<file path="config.mk">
export PLATFORM = ihp-sg13g2
export DESIGN_NAME = board_io_cond_flat
export DESIGN_NICKNAME = d
export VERILOG_FILES = /design/src/rtl/board_pkg.sv /design/src/rtl/board_io_cond_if.sv /design/src/rtl/io_key_debounce.sv /design/src/rtl/board_io_cond.sv /design/src/flat_wrapper.sv
export SDC_FILE = /design/constraint.sdc
export NUM_CORES = 1
export LEC_CHECK = 0
export BUFFER_PORTS_ARGS = -buffer_cell sg13g2_buf_2
export CORE_MARGIN = 30
export CORE_UTILIZATION = 30
export DETAILED_ROUTE_END_ITERATION = 16
export MAX_ROUTING_LAYER = Metal4
export PLACE_DENSITY = 0.49
export SYNTH_ARGS = -nofsm -noshare
export SYNTH_HDL_FRONTEND = slang
export SYNTH_SLANG_ARGS = --single-unit
</file>
<file path="constraint.sdc">
create_clock -name clk_i -period 1.9 [get_ports clk_i]
set_clock_uncertainty 0.2 [all_clocks]
set_input_delay 0.19 -clock clk_i [delete_from_list [all_inputs] [get_ports clk_i]]
set_output_delay 0.19 -clock clk_i [all_outputs]
set_load 0.02 [all_outputs]
</file>
<file path="src/rtl/board_pkg.sv">
// Shared definitions for the board conditioning block: default sizes,
// default cycle constants, the reset FSM state type and a counter-width helper.
package board_pkg;

    localparam int KEYS_W_DEF          = 2;
    localparam int LEDS_W_DEF          = 6;
    localparam int SYNC_STAGES_DEF     = 2;
    localparam int DEBOUNCE_CYCLES_DEF = 270000;
    localparam int RST_STRETCH_DEF     = 16;
    localparam int REPEAT_DELAY_DEF    = 13500000;
    localparam int REPEAT_PERIOD_DEF   = 2700000;

    typedef enum logic [1:0] {
        HOLD    = 2'd0,
        STRETCH = 2'd1,
        RUN     = 2'd2
    } rst_state_t;

    // Bits needed to hold values 0..max_val (at least one bit).
    function automatic int cnt_width(input int max_val);
        if (max_val < 1) begin
            return 1;
        end else begin
            return $clog2(max_val + 1);
        end
    endfunction

endpackage

</file>
<file path="src/rtl/board_io_cond_if.sv">
// Pin-side bundle of board_io_cond: PLL lock, keys and LEDs in, conditioned
// reset / key events / LED pins out. The DUT uses the slave modport.
interface board_io_cond_if import board_pkg::*; #(
    parameter int N_KEYS = KEYS_W_DEF,
    parameter int LEDS_W = LEDS_W_DEF
);
    logic              pll_lock_i;
    logic [N_KEYS-1:0] keys_raw_i;
    logic [LEDS_W-1:0] leds_i;
    logic [LEDS_W-1:0] leds_o;
    logic              rst_o;
    logic [N_KEYS-1:0] keys_o;
    logic [N_KEYS-1:0] keys_pressed_o;
    logic [N_KEYS-1:0] keys_released_o;

    modport master (
        output pll_lock_i, keys_raw_i, leds_i,
        input  leds_o, rst_o, keys_o, keys_pressed_o, keys_released_o
    );

    modport slave (
        input  pll_lock_i, keys_raw_i, leds_i,
        output leds_o, rst_o, keys_o, keys_pressed_o, keys_released_o
    );
endinterface

</file>
<file path="src/rtl/io_key_debounce.sv">
// One key channel: polarity fix, synchroniser, debounce filter and one-cycle
// press/release pulses. Auto-repeat press pulses exist only when
// BOARD_IO_KEY_AUTOREPEAT_EN is defined.
module io_key_debounce import board_pkg::*; #(
    parameter int KEY_ACTIVE_LOW  = 1,
    parameter int SYNC_STAGES     = SYNC_STAGES_DEF,
    parameter int DEBOUNCE_CYCLES = DEBOUNCE_CYCLES_DEF
`ifdef BOARD_IO_KEY_AUTOREPEAT_EN
    ,
    parameter int REPEAT_DELAY    = REPEAT_DELAY_DEF,
    parameter int REPEAT_PERIOD   = REPEAT_PERIOD_DEF
`endif
) (
    input  logic clk_i,
    input  logic rst_n_i,
    input  logic sync_rst_i,
    input  logic key_raw_i,
    output logic key_o,
    output logic pressed_o,
    output logic released_o
);
    localparam int   SS      = (SYNC_STAGES < 2) ? 2 : SYNC_STAGES;
    localparam int   DB      = (DEBOUNCE_CYCLES < 1) ? 1 : DEBOUNCE_CYCLES;
    localparam int   CW      = cnt_width(DB);
    localparam logic KEY_INV = (KEY_ACTIVE_LOW != 0) ? 1'b1 : 1'b0;

    logic [SS-1:0] sync_q;
    logic          k_s;
    logic          stable_q, stable_d;
    logic [CW-1:0] cnt_q, cnt_d;
    logic          pressed_q, pressed_d;
    logic          released_q, released_d;

    assign k_s = sync_q[SS-1];

    // Synchroniser chain; the sample is already converted to 1 = pressed.
    always_ff @(posedge clk_i or negedge rst_n_i) begin
        if (!rst_n_i) begin
            sync_q <= '0;
        end else begin
            sync_q <= {sync_q[SS-2:0], key_raw_i ^ KEY_INV};
        end
    end

`ifdef BOARD_IO_KEY_AUTOREPEAT_EN
    localparam int RD = (REPEAT_DELAY < 1) ? 1 : REPEAT_DELAY;
    localparam int RP = (REPEAT_PERIOD < 1) ? 1 : REPEAT_PERIOD;
    localparam int RW = cnt_width((RD > RP) ? RD : RP);

    logic [RW-1:0] rpt_q, rpt_d;
    logic          armed_q, armed_d;
`endif

    // Debounce filter: accept a new level after DB consecutive differing samples.
    always_comb begin
        stable_d   = stable_q;
        cnt_d      = cnt_q;
        pressed_d  = 1'b0;
        released_d = 1'b0;
        if (sync_rst_i) begin
            stable_d = 1'b0;
            cnt_d    = '0;
        end else if (k_s == stable_q) begin
            cnt_d = '0;
        end else if (cnt_q >= CW'(DB - 1)) begin
            stable_d   = k_s;
            cnt_d      = '0;
            pressed_d  = k_s;
            released_d = ~k_s;
        end else begin
            cnt_d = cnt_q + CW'(1);
        end
`ifdef BOARD_IO_KEY_AUTOREPEAT_EN
        // Repeat timer: first extra press after RD held cycles, then every RP.
        rpt_d   = rpt_q;
        armed_d = armed_q;
        if (sync_rst_i || !stable_q || !stable_d) begin
            rpt_d   = '0;
            armed_d = 1'b0;
        end else if (!armed_q) begin
            if (rpt_q >= RW'(RD - 1)) begin
                pressed_d = 1'b1;
                rpt_d     = '0;
                armed_d   = 1'b1;
            end else begin
                rpt_d = rpt_q + RW'(1);
            end
        end else if (rpt_q >= RW'(RP - 1)) begin
            pressed_d = 1'b1;
            rpt_d     = '0;
        end else begin
            rpt_d = rpt_q + RW'(1);
        end
`endif
    end

    // Debounce state and registered event pulses.
    always_ff @(posedge clk_i or negedge rst_n_i) begin
        if (!rst_n_i) begin
            stable_q   <= 1'b0;
            cnt_q      <= '0;
            pressed_q  <= 1'b0;
            released_q <= 1'b0;
        end else begin
            stable_q   <= stable_d;
            cnt_q      <= cnt_d;
            pressed_q  <= pressed_d;
            released_q <= released_d;
        end
    end

`ifdef BOARD_IO_KEY_AUTOREPEAT_EN
    // Auto-repeat timer state.
    always_ff @(posedge clk_i or negedge rst_n_i) begin
        if (!rst_n_i) begin
            rpt_q   <= '0;
            armed_q <= 1'b0;
        end else begin
            rpt_q   <= rpt_d;
            armed_q <= armed_d;
        end
    end
`endif

    assign key_o      = stable_q;
    assign pressed_o  = pressed_q;
    assign released_o = released_q;

endmodule

</file>
<file path="src/rtl/board_io_cond.sv">
// Board conditioning top: clean system reset from board reset + PLL lock,
// N debounced keys with press/release pulses, polarity-corrected LED pins.
// Optional macro: BOARD_IO_KEY_AUTOREPEAT_EN enables key auto-repeat.
module board_io_cond import board_pkg::*; #(
    parameter int N_KEYS             = KEYS_W_DEF,
    parameter int KEY_ACTIVE_LOW     = 1,
    parameter int LEDS_W             = LEDS_W_DEF,
    parameter int LED_ACTIVE_LOW     = 1,
    parameter int SYNC_STAGES        = SYNC_STAGES_DEF,
    parameter int DEBOUNCE_CYCLES    = DEBOUNCE_CYCLES_DEF,
    parameter int RST_STRETCH_CYCLES = RST_STRETCH_DEF
`ifdef BOARD_IO_KEY_AUTOREPEAT_EN
    ,
    parameter int REPEAT_DELAY       = REPEAT_DELAY_DEF,
    parameter int REPEAT_PERIOD      = REPEAT_PERIOD_DEF
`endif
) (
    input  logic            clk_i,
    input  logic            rst_n_i,
    board_io_cond_if.slave  bus
);
    localparam int   SS      = (SYNC_STAGES < 2) ? 2 : SYNC_STAGES;
    localparam int   RS      = (RST_STRETCH_CYCLES < 1) ? 1 : RST_STRETCH_CYCLES;
    localparam int   SW      = cnt_width(RS);
    localparam logic LED_INV = (LED_ACTIVE_LOW != 0) ? 1'b1 : 1'b0;

    logic [SS-1:0]     lock_sync_q;
    logic              lock_s;
    rst_state_t        state_q;
    logic [SW-1:0]     stretch_q;
    logic              rst_q;
    logic [LEDS_W-1:0] leds_q;
    logic [N_KEYS-1:0] keys_s;
    logic [N_KEYS-1:0] pressed_s;
    logic [N_KEYS-1:0] released_s;

    assign lock_s = lock_sync_q[SS-1];

    // PLL lock synchroniser.
    always_ff @(posedge clk_i or negedge rst_n_i) begin
        if (!rst_n_i) begin
            lock_sync_q <= '0;
        end else begin
            lock_sync_q <= {lock_sync_q[SS-2:0], bus.pll_lock_i};
        end
    end

    // Reset sequencer: hold until lock, stretch RS cycles, run; lock loss re-holds.
    always_ff @(posedge clk_i or negedge rst_n_i) begin
        if (!rst_n_i) begin
            state_q   <= HOLD;
            stretch_q <= '0;
            rst_q     <= 1'b1;
        end else begin
            case (state_q)
                HOLD: begin
                    stretch_q <= '0;
                    rst_q     <= 1'b1;
                    if (lock_s) begin
                        state_q <= STRETCH;
                    end else begin
                        state_q <= HOLD;
                    end
                end
                STRETCH: begin
                    if (!lock_s) begin
                        state_q   <= HOLD;
                        stretch_q <= '0;
                        rst_q     <= 1'b1;
                    end else if (stretch_q >= SW'(RS - 1)) begin
                        state_q   <= RUN;
                        stretch_q <= '0;
                        rst_q     <= 1'b0;
                    end else begin
                        stretch_q <= stretch_q + SW'(1);
                        rst_q     <= 1'b1;
                    end
                end
                RUN: begin
                    stretch_q <= '0;
                    if (!lock_s) begin
                        state_q <= HOLD;
                        rst_q   <= 1'b1;
                    end else begin
                        rst_q   <= 1'b0;
                    end
                end
                default: begin
                    state_q   <= HOLD;
                    stretch_q <= '0;
                    rst_q     <= 1'b1;
                end
            endcase
        end
    end

    // LED pins: board polarity, one register stage, independent of rst_o.
    always_ff @(posedge clk_i or negedge rst_n_i) begin
        if (!rst_n_i) begin
            leds_q <= {LEDS_W{LED_INV}};
        end else begin
            leds_q <= bus.leds_i ^ {LEDS_W{LED_INV}};
        end
    end

    for (genvar g = 0; g < N_KEYS; g++) begin : g_key
        io_key_debounce #(
            .KEY_ACTIVE_LOW  (KEY_ACTIVE_LOW),
            .SYNC_STAGES     (SS),
            .DEBOUNCE_CYCLES (DEBOUNCE_CYCLES)
`ifdef BOARD_IO_KEY_AUTOREPEAT_EN
            ,
            .REPEAT_DELAY    (REPEAT_DELAY),
            .REPEAT_PERIOD   (REPEAT_PERIOD)
`endif
        ) u_key (
            .clk_i      (clk_i),
            .rst_n_i    (rst_n_i),
            .sync_rst_i (rst_q),
            .key_raw_i  (bus.keys_raw_i[g]),
            .key_o      (keys_s[g]),
            .pressed_o  (pressed_s[g]),
            .released_o (released_s[g])
        );
    end

    assign bus.rst_o           = rst_q;
    assign bus.leds_o          = leds_q;
    assign bus.keys_o          = keys_s;
    assign bus.keys_pressed_o  = pressed_s;
    assign bus.keys_released_o = released_s;

endmodule
</file>
<file path="src/flat_wrapper.sv">
// flat-port wrapper written by rule: the top's interface ports become plain ports
module board_io_cond_flat import board_pkg::*;
#(
    parameter int N_KEYS             = KEYS_W_DEF,
    parameter int KEY_ACTIVE_LOW     = 1,
    parameter int LEDS_W             = LEDS_W_DEF,
    parameter int LED_ACTIVE_LOW     = 1,
    parameter int SYNC_STAGES        = SYNC_STAGES_DEF,
    parameter int DEBOUNCE_CYCLES    = DEBOUNCE_CYCLES_DEF,
    parameter int RST_STRETCH_CYCLES = RST_STRETCH_DEF

)
  (clk_i, rst_n_i, bus_pll_lock_i, bus_keys_raw_i, bus_leds_i, bus_leds_o, bus_rst_o, bus_keys_o, bus_keys_pressed_o, bus_keys_released_o);
  board_io_cond_if #(.N_KEYS(N_KEYS), .LEDS_W(LEDS_W)) bus_i ();
  input  logic clk_i;
  input  logic rst_n_i;
  input wire logic [$bits(bus_i.pll_lock_i)-1:0] bus_pll_lock_i;
  input wire logic [$bits(bus_i.keys_raw_i)-1:0] bus_keys_raw_i;
  input wire logic [$bits(bus_i.leds_i)-1:0] bus_leds_i;
  output wire logic [$bits(bus_i.leds_o)-1:0] bus_leds_o;
  output wire logic [$bits(bus_i.rst_o)-1:0] bus_rst_o;
  output wire logic [$bits(bus_i.keys_o)-1:0] bus_keys_o;
  output wire logic [$bits(bus_i.keys_pressed_o)-1:0] bus_keys_pressed_o;
  output wire logic [$bits(bus_i.keys_released_o)-1:0] bus_keys_released_o;
  assign bus_i.pll_lock_i = bus_pll_lock_i;
  assign bus_i.keys_raw_i = bus_keys_raw_i;
  assign bus_i.leds_i = bus_leds_i;
  assign bus_leds_o = bus_i.leds_o;
  assign bus_rst_o = bus_i.rst_o;
  assign bus_keys_o = bus_i.keys_o;
  assign bus_keys_pressed_o = bus_i.keys_pressed_o;
  assign bus_keys_released_o = bus_i.keys_released_o;
  board_io_cond #(.N_KEYS(N_KEYS), .KEY_ACTIVE_LOW(KEY_ACTIVE_LOW), .LEDS_W(LEDS_W), .LED_ACTIVE_LOW(LED_ACTIVE_LOW), .SYNC_STAGES(SYNC_STAGES), .DEBOUNCE_CYCLES(DEBOUNCE_CYCLES), .RST_STRETCH_CYCLES(RST_STRETCH_CYCLES)) u_core (.clk_i(clk_i), .rst_n_i(rst_n_i), .bus(bus_i));
endmodule
</file>
# Word level (Yosys, flattened, before mapping)
# Index checks and enable logic that the tools add are counted.
# totals
reg_bits,64
out_inout_bits,13
wordCells,76
# op_classes
n_addsub,3
magnitude_cmp,3
eq_ne,8
muxes,36
bitwise,5
n_reduce_logical,6
# ops
op,n
$mux W19,6
$add A19 B1 Y19 const B,2
$ge A19 B19 Y1 const B,2
$mux W1,22
$mux W5,3
$mux W2,3
$not A6 Y6,1
$pmux W2 S3,1
$reduce_and A2 Y1,3
$add A5 B1 Y5 const B,1
$ge A5 B4 Y1 const B,1
$ne A2 B1 Y1 const B,2
$not A1 Y1,4
$reduce_bool A2 Y1,2
$ne A3 B3 Y1 const B,1
$eq A1 B1 Y1,2
$eq A2 B1 Y1 const B,1
$eq A2 B2 Y1 const B,1
$logic_not A2 Y1,1
$ne A2 B2 Y1 const B,1
$pmux W1 S2,1

# Depth between registers and ports, before layout
# depth
depth_word,4
ltp_mapped,7
mapped_depth_nobuf,5

# Cells and area by module
# Synthesis repeated with hierarchy kept, for this count alone.
# unflattened
cells_unflattened,246
area_unflattened_um2,5062.2
# modules_own_cells
mod,n_inst,cells_each,area_per_inst_um2
io_key_debounce,2,103,2061.2
board_io_cond,1,40,939.9

# Least setup slack after synthesis
# OpenSTA, ideal clock, no wires.
# synth_path
path_kind,flip-flop to flip-flop
startpoint,register u_core.g_key[1].u_key.cnt_q[0]
endpoint,register u_core.g_key[1].u_key.cnt_q[16]
arrival_time_ns,1.029
slack_ns,0.550
path_stages_with_launch,8
path_buffers,2
period_less_slack_ns,1.350
cell_sequence,dfrbpq_1 and4_2 or3_1 a221oi_1 o21ai_1 buf_4 buf_16 nor2_2
# synth_via
elab_chain_len,4
word_cells_on_any_way,5
# synth_lines
element,line_no,source
"start, declared",io_key_debounce.sv:30,"logic [CW-1:0] cnt_q, cnt_d;"
"start signal, assigned",io_key_debounce.sv:106,cnt_q <= cnt_d;
$add A19 B1 Y19 / $ge A19 B19 Y1 (equally long branches),"io_key_debounce.sv:71, io_key_debounce.sv:65",
$mux W19 (*),io_key_debounce.sv:65,end else if (cnt_q >= CW'(DB - 1)) begin
$mux W19 (*),io_key_debounce.sv:63,end else if (k_s == stable_q) begin
$mux W19 (*),io_key_debounce.sv:60,if (sync_rst_i) begin
via u_core.g_key[1].u_key.cnt_d[16],io_key_debounce.sv:30,
# The timed path passes the listed nets; every way through them passes the cells marked *.
# A chain may end at the register's enable or synchronous reset.

# Worst setup path in the final report
# layout_path
startpoint,register u_core.g_key[1].u_key.cnt_q[0]
endpoint,register u_core.g_key[1].u_key.cnt_q[17]
# Same word-level chain as after synthesis.

==> results.md <==
- Outcome: finished with violations
- Failing checks: fanout limit
- Wl on Metal2: 4410 microns
- Drt first pass iters: 4
- Routed length on Metal4: 10 microns
- Highest clock rate: 586.1 MHz
- RSZ-0062 raised after global routing: false
- Fin crit share: 0.8980
- Final hold viol count: 0
- Max-cap violation count: 0
- Core area: 16660 sq um
- # Post-CTS Setup Buffers: 0
- Final cell count without fillers: 312
- Hold Path Stages: 1
- Syn Std Cell Area: 5082 sq um
- Starting Density: 0.3051
- Netlist cell types: 24
- Final-report setup violation count: 0
- Post-route minimum period: 1.706 ns
- Final nets: 324
- #FFs+latches synth: 63
- Clock root cell: buf_4
- Hold Crit Class: reg -> reg
- Commonest cells after routing, fill and taps aside: dfrbpq_1, nor2_1, xor2_1, buf_2, nor2_2
- First-pass GRT wire length: 12430 microns
- Critical path endpoint category: flop
- Post-synth top area cell: dfrbpq_1
- Die Ht: 190.2 microns
- Metal3 Routed Length: 3014 microns
- Post-synthesis sequential area ratio: 0.6073
- Syn nets: 261
- Post-DP Area: 5282 sq um
- Total wire length: 7435 microns
- Worst path depth: 6
- Reg2Reg Depth: 6
- Filler cells: 1055
- CTS Buf Count: 17
- Worst path required time: 1.91 ns
- Area grow syn2layout: 15.92%
- Pwr Total: 2.859 mW
- # DRC: 0
- Commonest non-fill, non-tap cell in the layout: dfrbpq_1
- Power density over the cells: 485.3 nW/um^2
- Grt total ovfl: 0
- Crit Path Max Fanout: 8
- Post-route ant nets: 0
- Maximum vdd drop: 2.978 mV
- CTS sink count: 63
- Crit start category: flop
- Family with the most delay on the worst path: compound AO/OA/AOI/OAI gates
- N_diodes: 0
- Slew Viols, Final: 0
- Cells after Synth: 250
- Layout cell share with drive strength beyond 1: 0.2147
- Initial antenna violation count: 0
- Max-fanout violation count: 1
- Critical-path cell with the highest stage delay: a221oi_1
- Total die area: 36160 sq um
- Max_slew headroom: 0.8625
- CP Buf/Inv Count: 1
- CP cell instances: and4_2, or3_1, a221oi_1, o21ai_1, buf_1, nor2_2
- Post-DP HPWL: 5292 microns
- Placed cells: 281
- Critical Path AT: 1.71 ns
- Vias per cell: 5.776
- Total number of vias: 1802
- Max incr delay on CP: 0.30 ns
- PortBufs: 23
- Synth warn: 1
- Clk pin slew, worst setup/hold paths: 0.03 ns
- IO Pins: 24
- CTS tree: done
- Clock insertion delay at the later pin of the skew report: 0.33 ns
- DIE WIDTH: 190.2 microns
- Gr usage total: 0.04262
- Worst-Margin Slew: 0.3448 ns
- Leakage power: 703.6 nW
- Ranking of synthesized cells by area: dfrbpq_1, xor2_1, nor2_2
- Gpl congestion: 0.5799
- Synth top area share: 0.6073
- Vias in the first global route: 1991
- CTS Buffer Depth: 2
- Crit Path Category: reg -> reg
- Fin area: 5891 sq um
- Mean post-synth cell area: 20.33 sq um
- TAP cells: 0
- Setup TNS Final: 0 ns
- H-tree depth: 4
- Wire length per cell: 23.83 microns
- Initial DRC Count: 59
- Rows: 34
- Largest net degree at the start of global routing: 17
==> layer usage <==
metal	GRT usage	share of wire	vias to the layer above
Metal2	0.08165	0.59	792
Metal1	-	-	1008
Metal5	-	0	-
Metal3	0.04542	0.41	2
Metal4	0	0.0013	0
==> cells by family (layout without fill, tap and decap cells) <==
kind of cell | after synthesis | after routing | share of synthesized area
AO/OA/AOI/OAI | 15 | 15 | 0.02892
XOR/XNOR | 37 | 37 | 0.1057
buffers and inverters | 24 | 86 | 0.04713
flip-flops | 63 | 63 | 0.6073
AND/OR/NAND/NOR | 111 | 111 | 0.2110
==> area by class of cell <==
cell class                 instances  area [sq um]  area share
sequential                        63          3086      0.5239
multi-input combinational        163          1756      0.2981
timing repair buffer              54         575.2     0.09763
clock buffer                      17         391.9     0.06652
inverter                          14         76.20     0.01294
clock inverter                     1         5.443   0.0009239
==> sequential cells by signal, summed over array words and instances, names as in the netlist <==
register and flops:
u_core.state_q 2, u_core.bus.rst_o 1, u_core.bus.leds_o 6, u_core.g_key.u_key.sync_q 4, u_core.g_key.u_key.key_o 2, u_core.g_key.u_key.cnt_q 38
u_core.stretch_q 4, u_core.g_key.u_key.released_o 2, u_core.lock_sync_q 2, u_core.g_key.u_key.pressed_o 2
==> per-stage QoR <==
step | hold slack (ns) | setup slack, ns | utilization
after floorplan | -0.01642 | 0.5502 | -
after global placement | -0.01542 | 0.2028 | 0.3171
after detailed placement | -0.01578 | 0.1846 | 0.3171
after CTS | 0.07614 | 0.1661 | 0.3537
after global routing | 0.09140 | 0.06771 | 0.3537
final | 0.07309 | 0.1938 | 0.3537
==> synth_stat cells, drive strengths merged <==
cell,count
a21oi,6
a221oi,2
and2,4
and3,1
and4,3
buf,10
dfrbpq,63
inv,14
nand2,14
nand2b,7
nand3,7
nand3b,2
nand4,15
nor2,44
nor2b,1
nor3,2
nor4,9
o21ai,7
or3,2
xnor2,14
xor2,23
==> power by group <==
group          total, mW  switching, mW  internal [mW]
sequential          1.80        0.00374           1.80
combinational     0.0596         0.0293         0.0303
clock              0.997          0.362          0.635
==> worst paths after layout <==
check | from | endpoint | slack [ns]
max in group asynchronous | rst_n_i | u_core.g_key[0].u_key.cnt_q[11]$_DFF_PN0_ | 0.73
setup reg to reg | u_core.g_key[1].u_key.cnt_q[0]$_DFF_PN0_ | u_core.g_key[1].u_key.cnt_q[17]$_DFF_PN0_ | 0.19
hold / removal | u_core.stretch_q[0]$_DFF_PN0_ | u_core.stretch_q[0]$_DFF_PN0_ | 0.07
min in group asynchronous | rst_n_i | u_core.g_key[1].u_key.cnt_q[3]$_DFF_PN0_ | 0.26
setup / recovery | u_core.g_key[1].u_key.cnt_q[0]$_DFF_PN0_ | u_core.g_key[1].u_key.cnt_q[17]$_DFF_PN0_ | 0.19
hold reg to reg | u_core.stretch_q[0]$_DFF_PN0_ | u_core.stretch_q[0]$_DFF_PN0_ | 0.07
==> repair_timing <==
| item | CTS | global route |
|---|---|---|
| resized for setup | 0 | 0 |
| hold buffers | 13 | 0 |
| endpoints found under the hold margin | 15 | 0 |
No activity file was read; power rests on OpenSTA's default activity.
